### config.mk
export PLATFORM = ihp-sg13g2
export DESIGN_NAME = psum_buf
export DESIGN_NICKNAME = d
export VERILOG_FILES = /design/src/rtl/psum_buf_pkg.sv /design/src/rtl/psum_buf_mem.sv /design/src/rtl/psum_buf.sv
export SDC_FILE = /design/constraint.sdc
export NUM_CORES = 2
export LEC_CHECK = 0
export BUFFER_PORTS_ARGS = -buffer_cell sg13g2_buf_2
export CAP_MARGIN = 30
export CORE_AREA = 20 20 608 611
export CTS_CLUSTER_DIAMETER = 30
export DETAILED_ROUTE_END_ITERATION = 10
export DIE_AREA = 0 0 628 631
export PLACE_DENSITY = 0.66
export RECOVER_POWER = 50
export SYNTH_ARGS = -nofsm -noshare
export SYNTH_HDL_FRONTEND = slang
export SYNTH_SLANG_ARGS = --single-unit
export TNS_END_PERCENT = 10
### constraint.sdc
create_clock -name clk -period 1.8 [get_ports clk]
set_input_delay 0.36 -clock clk [delete_from_list [all_inputs] [get_ports clk]]
set_output_delay 0.36 -clock clk [all_outputs]
set_load 0.01 [all_outputs]
### src/rtl/psum_buf_pkg.sv
// Shared constants and FSM encoding for the partial-sum buffer.
// The latencies are fixed by the adder tree that the buffer feeds and drains.
package psum_buf_pkg;

  localparam int RD_LAT         = 2;
  localparam int WR_LAT         = 3;
  localparam int DATA_WIDTH_DEF = 25;

  typedef enum logic [1:0] {
    ST_IDLE  = 2'd0,
    ST_RUN   = 2'd1,
    ST_DRAIN = 2'd2
  } state_t;

endpackage

### src/rtl/psum_buf_mem.sv
// Psum storage: one combinational read port and one synchronous write port.
// Neither port is reset; first-pass reads are masked upstream.
module psum_mem
  import psum_buf_pkg::*;
#(
  parameter int  data_width = DATA_WIDTH_DEF,
  parameter int  depth      = 64,
  localparam int aw         = $clog2(depth)
) (
  input  logic                         clk,
  input  logic                         we,
  input  logic [aw-1:0]                wr_addr,
  input  logic signed [data_width-1:0] wr_data,
  input  logic [aw-1:0]                rd_addr,
  output logic signed [data_width-1:0] rd_data
);

  logic signed [data_width-1:0] mem [depth];

  always_ff @(posedge clk) begin
    if (we) begin
      mem[wr_addr] <= wr_data;
    end
  end

  // A read and a write to the same entry on one edge returns the old value.
  assign rd_data = mem[rd_addr];

endmodule

### src/rtl/psum_buf.sv
// Partial-sum buffer between adder-tree passes: replays the previous pass's
// psums as fifo_data, stores the new ones, and emits the last pass on out_data.
module psum_buf
  import psum_buf_pkg::*;
#(
  parameter int  data_width = DATA_WIDTH_DEF,
  parameter int  depth      = 64,
  localparam int aw         = $clog2(depth)
) (
  input  logic                         clk,
  input  logic                         rst_n,
  input  logic                         stall,
  input  logic                         start,
  input  logic [aw:0]                  cfg_len,
  input  logic [7:0]                   cfg_passes,
  input  logic                         in_valid,
  input  logic signed [data_width-1:0] psum_in,
  output logic signed [data_width-1:0] fifo_data,
  output logic                         out_valid,
  output logic signed [data_width-1:0] out_data,
  output logic                         busy,
  output logic                         done
);

  localparam logic [aw:0]   LEN_ONE = 1;
  localparam logic [aw-1:0] PTR_ONE = 1;

  state_t                       state_reg, state_next;
  logic [WR_LAT:1]              v_reg;
  logic [aw:0]                  len_reg;
  logic [7:0]                   passes_reg;
  logic [aw-1:0]                rd_ptr_reg, wr_ptr_reg;
  logic [7:0]                   rd_pass_reg, wr_pass_reg;
  logic signed [data_width-1:0] fifo_data_reg, out_data_reg, rd_data;
  logic                         out_valid_reg, done_reg, done_next;
  logic                         v_in, start_ok;
  logic                         rd_en, wr_en, rd_wrap, wr_wrap, wr_final;
  logic                         last_rd, last_wr, mem_we;
  logic [aw:0]                  len_m1;
  logic [7:0]                   passes_m1;

  assign len_m1    = len_reg - LEN_ONE;
  assign passes_m1 = passes_reg - 8'd1;
  assign rd_en     = v_reg[RD_LAT-1];
  assign wr_en     = v_reg[WR_LAT];
  assign rd_wrap   = ({1'b0, rd_ptr_reg} == len_m1);
  assign wr_wrap   = ({1'b0, wr_ptr_reg} == len_m1);
  assign wr_final  = (wr_pass_reg >= passes_m1);
  assign last_rd   = rd_en && rd_wrap && (rd_pass_reg == passes_m1);
  assign last_wr   = wr_en && wr_wrap && wr_final;
  assign mem_we    = !stall && wr_en && !wr_final;

  always_comb begin
    state_next = state_reg;
    start_ok   = 1'b0;
    v_in       = 1'b0;
    done_next  = 1'b0;
    unique case (state_reg)
      ST_IDLE: begin
        if (start) begin
          start_ok   = 1'b1;
          state_next = ST_RUN;
        end
      end
      ST_RUN: begin
        // Input offered alongside the job's final read would overrun the job.
        v_in = in_valid && !last_rd;
        if (last_rd) begin
          state_next = ST_DRAIN;
        end
      end
      ST_DRAIN: begin
        if (last_wr) begin
          state_next = ST_IDLE;
          done_next  = 1'b1;
        end
      end
      default: state_next = ST_IDLE;
    endcase
  end

  always_ff @(posedge clk or negedge rst_n) begin
    if (!rst_n) begin
      state_reg <= ST_IDLE;
    end else if (!stall) begin
      state_reg <= state_next;
    end
  end

  always_ff @(posedge clk or negedge rst_n) begin
    if (!rst_n) begin
      v_reg         <= '0;
      len_reg       <= '0;
      passes_reg    <= '0;
      rd_ptr_reg    <= '0;
      wr_ptr_reg    <= '0;
      rd_pass_reg   <= '0;
      wr_pass_reg   <= '0;
      fifo_data_reg <= '0;
      out_data_reg  <= '0;
      out_valid_reg <= 1'b0;
      done_reg      <= 1'b0;
    end else if (!stall) begin
      v_reg         <= {v_reg[WR_LAT-1:1], v_in};
      out_valid_reg <= 1'b0;
      done_reg      <= done_next;
      if (start_ok) begin
        len_reg     <= cfg_len;
        passes_reg  <= cfg_passes;
        rd_ptr_reg  <= '0;
        wr_ptr_reg  <= '0;
        rd_pass_reg <= '0;
        wr_pass_reg <= '0;
      end
      if (rd_en) begin
        // The first pass has no previous psum; stale memory is masked to zero.
        fifo_data_reg <= (rd_pass_reg == 8'd0) ? '0 : rd_data;
        rd_ptr_reg    <= rd_wrap ? '0 : rd_ptr_reg + PTR_ONE;
        if (rd_wrap) begin
          rd_pass_reg <= rd_pass_reg + 8'd1;
        end
      end
      if (wr_en) begin
        wr_ptr_reg <= wr_wrap ? '0 : wr_ptr_reg + PTR_ONE;
        if (wr_wrap) begin
          wr_pass_reg <= wr_pass_reg + 8'd1;
        end
        if (wr_final) begin
          out_data_reg  <= psum_in;
          out_valid_reg <= 1'b1;
        end
      end
    end
  end

  psum_mem #(
    .data_width(data_width),
    .depth     (depth)
  ) u_mem (
    .clk    (clk),
    .we     (mem_we),
    .wr_addr(wr_ptr_reg),
    .wr_data(psum_in),
    .rd_addr(rd_ptr_reg),
    .rd_data(rd_data)
  );

  assign fifo_data = fifo_data_reg;
  assign out_data  = out_data_reg;
  assign out_valid = out_valid_reg;
  assign done      = done_reg;
  assign busy      = (state_reg != ST_IDLE);

endmodule

### ihp-sg13g2_excerpts/config.mk
# Some lines of ihp-sg13g2/config.mk
# A value set with ?= is a default, which the design's own settings replace.
export DONT_USE_CELLS += \
sg13g2_lgcp_1 \
sg13g2_sighold \
sg13g2_slgcp_1 \
sg13g2_dfrbp_2
export IO_PLACER_V ?= Metal2
export IO_PLACER_H ?= Metal3
export MIN_ROUTING_LAYER    ?= Metal2
export MAX_ROUTING_LAYER    ?= Metal5
### ihp-sg13g2_excerpts/tech.lef
# Some lines of ihp-sg13g2/lef/sg13g2_tech.lef
LAYER Metal1
  TYPE ROUTING ;
  DIRECTION HORIZONTAL ;
  PITCH 0.42 ;
  WIDTH 0.16 ;
END Metal1
LAYER Metal2
  TYPE ROUTING ;
  DIRECTION VERTICAL ;
  PITCH 0.48 ;
  WIDTH 0.20 ;
END Metal2
LAYER Metal3
  TYPE ROUTING ;
  DIRECTION HORIZONTAL ;
  PITCH 0.42 ;
  WIDTH 0.20 ;
END Metal3
LAYER Metal4
  TYPE ROUTING ;
  DIRECTION VERTICAL ;
  PITCH 0.48 ;
  WIDTH 0.20 ;
END Metal4
LAYER Metal5
  TYPE ROUTING ;
  DIRECTION HORIZONTAL ;
  PITCH 0.42 ;
  WIDTH 0.20 ;
END Metal5
# Some lines of ihp-sg13g2/lef/sg13g2_stdcell.lef
SITE CoreSite
  CLASS CORE ;
  SIZE 0.48 BY 3.78 ;
END CoreSite
### ihp-sg13g2_excerpts/setRC.tcl
# Some lines of ihp-sg13g2/setRC.tcl
# Resistance in kohm and capacitance in pF, per um of wire. Final timing uses extracted values instead.
set_layer_rc -layer Metal2 -resistance 2.53519E-03 -capacitance 1.69121E-04
set_layer_rc -layer Metal3 -resistance 1.54329E-03 -capacitance 1.82832E-04
set_layer_rc -layer Metal4 -resistance 6.31424E-04 -capacitance 1.66454E-04
set_layer_rc -layer Metal5 -resistance 6.84051E-04 -capacitance 8.57431E-05
set_wire_rc -signal -resistance 2.07259E-03 -capacitance 1.73072E-04
set_wire_rc -clock -resistance 2.48603E-03 -capacitance 1.44812E-04
### ihp-sg13g2_excerpts/cells.lib
/* Parts of the Liberty data used for synthesis and timing (excerpt, values as in the source).
   Cells: for some kinds of gate, the type with the most total area after synthesis. It also covers
   part of the worst setup path after layout. Some of that path's arcs have their delay table, in
   full. Of an arc's conditions, only those that set its delay on the path are kept. Further tables
   are examples, with their first few index points only. Other cells, attributes and tables are
   omitted. */
/* ihp-sg13g2/lib/sg13g2_stdcell_typ_1p20V_25C.lib */
library (sg13g2_stdcell_typ_1p20V_25C) {
  delay_model : table_lookup;
  capacitive_load_unit (1,pf);
  leakage_power_unit : "1pW";
  time_unit : "1ns";
  voltage_unit : "1V";
  nom_temperature : 25;
  nom_voltage : 1.2;
  operating_conditions (sg13g2_stdcell_typ_1p20V_25C) {
    process : 1;
    temperature : 25;
    voltage : 1.2;
  }
  power_lut_template (POWER_7x7ds1) {
    variable_1 : input_transition_time;
    variable_2 : total_output_net_capacitance;
  }
  lu_table_template (TIMING_DELAY_7x7ds1) {
    variable_1 : input_net_transition;
    variable_2 : total_output_net_capacitance;
  }
  power_lut_template (passive_POWER_7x1ds1) {
    variable_1 : input_transition_time;
  }
  cell (sg13g2_buf_16) {
    area : 45.36;
    cell_leakage_power : 1385.39;
    pin (X) {
      direction : "output";
      function : "A";
      max_capacitance : 4.8;
      timing () {
        related_pin : "A";
        timing_sense : positive_unate;
        timing_type : combinational;
        cell_rise (TIMING_DELAY_7x7ds1) {
          index_1 ("0.0186, 0.0966, 0.174, 0.3294, 0.6408, 1.263, 2.5074");
          index_2 ("0.001, 0.3744, 0.624, 1.0368, 1.728, 2.88, 4.8");
          values ( \
            "0.0559696, 0.129942, 0.174003, 0.246122, 0.366899, 0.567565, 0.901839", \
            "0.09361, 0.168776, 0.212744, 0.284899, 0.405533, 0.606663, 0.940961", \
            "0.118026, 0.195208, 0.238981, 0.311206, 0.431669, 0.632459, 0.966917", \
            "0.153532, 0.234971, 0.278392, 0.350112, 0.470125, 0.670778, 1.00496", \
            "0.20233, 0.294003, 0.336776, 0.408536, 0.527923, 0.72739, 1.06152", \
            "0.267844, 0.375442, 0.419163, 0.490642, 0.60992, 0.808407, 1.14129", \
            "0.357741, 0.487835, 0.534002, 0.609052, 0.728364, 0.926306, 1.25873" \
          );
        }
      }
    }
    pin (A) {
      direction : "input";
      capacitance : 0.0170499;
    }
  }
  cell (sg13g2_dfrbpq_1) {
    area : 48.9888;
    cell_leakage_power : 510.516;
    pin (Q) {
      direction : "output";
      function : "IQ";
      max_capacitance : 0.3;
    }
    pin (CLK) {
      direction : "input";
      capacitance : 0.00276968;
      internal_power () {
        rise_power (passive_POWER_7x1ds1) {
          index_1 ("0.0186, 0.0966");
          values ( \
            "0.0110468, 0.0106605" \
          );
        }
      }
    }
    pin (D) {
      direction : "input";
      capacitance : 0.00141962;
    }
    pin (RESET_B) {
      direction : "input";
      capacitance : 0.00508666;
    }
    ff (IQ,IQN) {
      clear : "RESET_B'";
      clocked_on : "CLK";
      next_state : "D";
    }
  }
  cell (sg13g2_mux2_1) {
    area : 18.144;
    cell_leakage_power : 246.339;
    pin (X) {
      direction : "output";
      function : "(!S*A0)+(S*A1)";
      max_capacitance : 0.3;
      internal_power () {
        related_pin : "S";
        rise_power (POWER_7x7ds1) {
          index_1 ("0.0186, 0.0966");
          index_2 ("0.001, 0.0234");
          values ( \
            "0.00907677, 0.00945737", \
            "0.00898543, 0.00934673" \
          );
        }
      }
    }
    pin (A0) {
      direction : "input";
      capacitance : 0.00278055;
    }
    pin (A1) {
      direction : "input";
      capacitance : 0.00288461;
    }
    pin (S) {
      direction : "input";
      capacitance : 0.00505031;
    }
  }
  cell (sg13g2_o21ai_1) {
    area : 9.072;
    cell_leakage_power : 126.64;
    pin (Y) {
      direction : "output";
      function : "!((A1+A2)*B1)";
      max_capacitance : 0.3;
      timing () {
        related_pin : "B1";
        timing_sense : negative_unate;
        timing_type : combinational;
        when : "(!A1 * A2)";
        cell_rise (TIMING_DELAY_7x7ds1) {
          index_1 ("0.0186, 0.0966, 0.174, 0.3294, 0.6408, 1.263, 2.5074");
          index_2 ("0.001, 0.0234, 0.039, 0.0648, 0.108, 0.18, 0.3");
          values ( \
            "0.0262113, 0.103863, 0.156151, 0.242507, 0.386914, 0.627693, 1.0289", \
            "0.049992, 0.147256, 0.200681, 0.287231, 0.43188, 0.672791, 1.0747", \
            "0.0625123, 0.18345, 0.241251, 0.329751, 0.474512, 0.715363, 1.11694", \
            "0.0802571, 0.241576, 0.311932, 0.411152, 0.56194, 0.803997, 1.20556", \
            "0.103777, 0.328262, 0.421662, 0.547293, 0.722422, 0.979961, 1.38616", \
            "0.13537, 0.446501, 0.576663, 0.744918, 0.972709, 1.28196, 1.72688", \
            "0.176977, 0.604649, 0.788552, 1.02673, 1.33513, 1.7471, 2.29607" \
          );
        }
      }
    }
    pin (A1) {
      direction : "input";
      capacitance : 0.00337155;
    }
    pin (A2) {
      direction : "input";
      capacitance : 0.0033406;
    }
    pin (B1) {
      direction : "input";
      capacitance : 0.00320963;
    }
  }
}
## Cells and area after synthesis, for the excerpt's cell types

Cells by type:

| library cell | number | area of all instances (sq um) |
|---|---|---|
| dfrbpq_1 | 1700 | 83281.0 |
| mux2_1 | 1416 | 25691.9 |
| buf_16 | 127 | 5760.7 |
| o21ai_1 | 177 | 1605.7 |
| types not in the excerpt (31) | 2131 | 35040.6 |
| total | 5551 | 151379.9 |

## Slew, load and delay along the final worst setup path

Loads are pin plus wire capacitance. Wire resistance can move a delay away from a plain table lookup.

- Path type: register -> register
- Clock arrival at the launching flip-flop: 0.4829 ns

Arcs:

| library cell | pins | edge in and out | input wire delay (ns) | input transition (ns) | fanout | output load (pF) | cell delay (ns) |
|---|---|---|---|---|---|---|---|
| dfrbpq_2 | CLK->Q | rise->fall | 0.0000 | 0.0189 | 3 | 0.0119 | 0.1817 |
| buf_1 | A->X | fall->fall | 0.0001 | 0.0316 | 2 | 0.0114 | 0.0838 |
| nor4_2 | C->Y | fall->rise | 0.0001 | 0.0440 | 4 | 0.0202 | 0.2147 |
| buf_2 | A->X | rise->rise | 0.0003 | 0.2219 | 2 | 0.0090 | 0.1414 |
| a21o_1 | A2->X | rise->rise | 0.0001 | 0.0382 | 1 | 0.0043 | 0.1034 |
| nand3_1 | B->Y | rise->fall | 0.0000 | 0.0329 | 1 | 0.0042 | 0.0773 |
| a221oi_1 | A2->Y | fall->rise | 0.0000 | 0.0699 | 1 | 0.0176 | 0.2869 |
| buf_8 | A->X | rise->rise | 0.0005 | 0.2762 | 7 | 0.1270 | 0.1891 |
| buf_16 | A->X | rise->rise | 0.0076 | 0.0845 | 7 | 0.0525 | 0.0979 |
| buf_8 | A->X | rise->rise | 0.0010 | 0.0292 | 5 | 0.0285 | 0.0717 |
| nor3_1 | A->Y | rise->fall | 0.0003 | 0.0273 | 1 | 0.0057 | 0.0423 |
| o21ai_1 | B1->Y | fall->rise | 0.0001 | 0.0581 | 1 | 0.0149 | 0.0925 |
| buf_8 | A->X | rise->rise | 0.0003 | 0.1772 | 8 | 0.1599 | 0.1771 |
| buf_2 | A->X | rise->rise | 0.0010 | 0.0962 | 1 | 0.0109 | 0.1087 |
| buf_8 | A->X | rise->rise | 0.0001 | 0.0360 | 1 | 0.0108 | 0.0681 |
| buf_8 | A->X | rise->rise | 0.0001 | 0.0198 | 2 | 0.0210 | 0.0641 |
| mux2_2 | S->X | rise->fall | 0.0006 | 0.0235 | 1 | 0.0018 | 0.1634 |

- Arrival: 2.6592 ns
- Required time: 2.1733 ns
- Slack: -0.4859 ns

==> qor.yml <==
outcome: "complete, but fails checks"
violations: "fanout limit, setup timing"
netlist.area_leader.share_pct: 55.0
max_freq_mhz: 437
syn_avg_cell_area_sq_um: 27.3
grt_util_all_layers_pct: 11.3
slew_violations: 0
antenna_left: 0
synth_xor_area_share_pct: 0.201
synthTopCellsByArea: "dfrbpq_1 55%, mux2_1 17%, mux4_1 9.4%, mux2_2 4.3%, buf_16 3.8%"
drv_fanout: 1
power_per_cell_area_mw_per_mm2: 695
fin_nets: 8716
gr-total-overflow: 0
pwr-share-comb_pct: 12.7
die_y_um: 631
drc_errors: 0
startpoint_type: "flop"
die_w_um: 628
required_ns: 2.17
ys_types: 35
fin_crit_sh_pct: 127
maxSlewHeadroom_pct: 79.6
start_util_pct: 44.0
cp-startpoint: "passes_reg[1]"
cp_max_fo: 8
drt_iter0_markers: 3029
rr_worst_depth: 16
grt_max_degree: 17
firstDrtPassIters: 5
endpoint_kind: "flop"
place_congestion: 0.506
rsz0062_at_grt: "yes"
synth_comb_area_leader: "multiplexers"
tritoncts: "done"
fin_ws_ns: -0.486
num_rows: 155
skew_ns: 0.0286
timing.rr.start: "passes_reg[1]"
portBuffers: 97
final_core_util_pct: 60.3
drv_cap: 0
dieArea_sq_mm: 0.396
critPathCapture: "u_mem.mem[53][14]"
preCtsSetupSlack_ns: -0.547
critPathArrivalTime_ns: 2.66
vdd.ir_drop.worst_v: 0.0133
core_area_sq_mm: 0.344
period_minus_slack_ns: 2.29
ios: 98
nWellTaps: 0
vias: 54352
grt_pass1_vias: 57677
clkSinkCount: 1700
post_drt_wl_per_cell_um: 39.8
n_antenna_cell: 0
fin_area_sq_mm: 0.208
clkTransAtPathRegs_ns: 0.02
synthCells: 5551
dp_hpwl_um: 267000
cts_made_buffers: 616
internal-power_uw: 118000
r2r_end: "u_mem.mem[53][14]"
cellLeakagePower_uw: 10.7
yosysTopAreaCell: "dfrbpq_1"
critical_path_class: "flop to flop"
dpl-instance-area_sq_mm: 0.172
synth-simple-area-share_pct: 3.27
clkLatencyLatePin_ns: 0.49
grt_pass1_wl_um: 505000
hold_viol: 0
setup_viol: 1654
clockBufferDepth: 4
synth_compound_area_share_pct: 3.21
p_switching_uw: 26700
tightest_slew_ns: 0.513
drive_gt1_share_pct: 24.0
seq_power_share_pct: 35.8
p_clk_share_pct: 51.5
switching_share_pct: 18.5
ys_seq_elements: 1700
synth_mux_area_share_pct: 30.7
min_path_type: "primary input to flop"
ys_seq_area_share_pct: 55.0
syn_area_sq_mm: 0.151
ys_warn_count: 1
cts_max_level: 7
synthFlopType: "dfrbpq_1"
holdWs_ns: 0.172
wl_um: 358000
syn2layout_area_growth_pct: 37.2
grt_antenna_before_repair: 2
setup_tns_ns: -497.14
largest_reg_flops: 1600
clock-root-buffer: "buf_16"
vias_per_cell: 6.04
ff2ff_setup_slack_ns: -0.49
==> cells in the mapped netlist (75+ instances only) <==
master	count
a21oi_1	100
mux4_1	375
nor2_1	85
buf_8	79
nand2_1	110
o21ai_1	177
buf_1	340
mux2_1	1416
dfrbpq_1	1700
nand2b_1	75
buf_2	108
mux2_2	325
buf_16	127
==> final cells by class <==
type	instances	area (sq um)
Sequential cell	1700	83300
Clock inverter	242	1570
Timing Repair Buffer	1576	23400
Fill cell	15419	137000
Multi-Input combinational cell	3149	56700
Tie cell	1600	11600
Inverter	28	154
Clock buffer	704	30900
==> layout by cell type (no fill, tap or decap), types with 48 or more instances in the layout <==
master       n
mux4_1     375
buf_2      365
buf_1      611
a22oi_1     72
nand2b_1    75
mux2_1    1415
a21oi_1     98
o21ai_1    177
inv_2      108
a221oi_1    48
tiehi     1600
buf_8      375
dfrbpq_1  1695
nand2_1    109
mux2_2     326
inv_1      152
buf_4      127
buf_16     785
nor2_1      83
==> cell families after synthesis <==
logic type                Yosys count
xor gates and xnor gates           21
buffers and inverters             701
DFF                              1700
and+or+nand+nor                   552
muxes                            2116
other                               1
AOI/OAI and AO/OA                 460
==> worst min path at each step <==
stage,startpoint,endpoint,slack (ns),cells after the start
after global routing,psum_in[21],u_mem.mem[10][21],0.007,2
after floorplan,fifo_data[4],fifo_data[4],0.29,2
after detailed placement,out_data[1],out_data[1],0.31,1
final,psum_in[21],u_mem.mem[10][21],0.17,2
after CTS,psum_in[0],u_mem.mem[42][0],0.003,2
after global placement,rd_pass_reg[3],rd_pass_reg[3],0.30,2
==> power by group through the flow <==
stage	logic (uW)	registers, uW	clock network (uW)
2_1_floorplan	11600	52000	0
3_3_place_gp	17700	52000	0
3_5_place_dp	17800	52000	0
4_1_cts	18100	51700	74200
5_1_grt	19000	51700	76200
6_report	18300	51700	74300
==> critical path, cell delays in order, from the launching register on <==
cell	delay, ns
dfrbpq_2	0.18
buf_1	0.08
nor4_2	0.21
buf_2	0.14
a21o_1	0.10
nand3_1	0.08
a221oi_1	0.29
buf_8	0.19
buf_16	0.10
buf_8	0.07
nor3_1	0.04
o21ai_1	0.09
buf_8	0.18
buf_2	0.11
buf_8	0.07
buf_8	0.06
mux2_2	0.16
==> what timing repair did <==
item | in CTS | in global routing
endpoints found under the hold margin | 16 | 1
setup endpoints to repair | 1666 | 1679
gates resized for setup | 172 | 85
hold buffers | 16 | 1
setup buffers | 64 | 36
pin swaps | 58 | 32
==> layer usage <==
layer	track usage (%)	vias up	wire, um
Metal1	-	27127	-
Metal2	26.3	25881	180000
Metal3	19.0	1280	164000
Metal4	0.584	64	12600
Metal5	0.0877	-	1220
==> through the flow <==
stage                     power (uW)  instances
after floorplan                63500       7150
after global placement         69800       7948
after detailed placement       69800       7950
after CTS                     144000       8976
after global routing          147000       8999
final                         144000       8999
(Power assumes the default switching activity.)
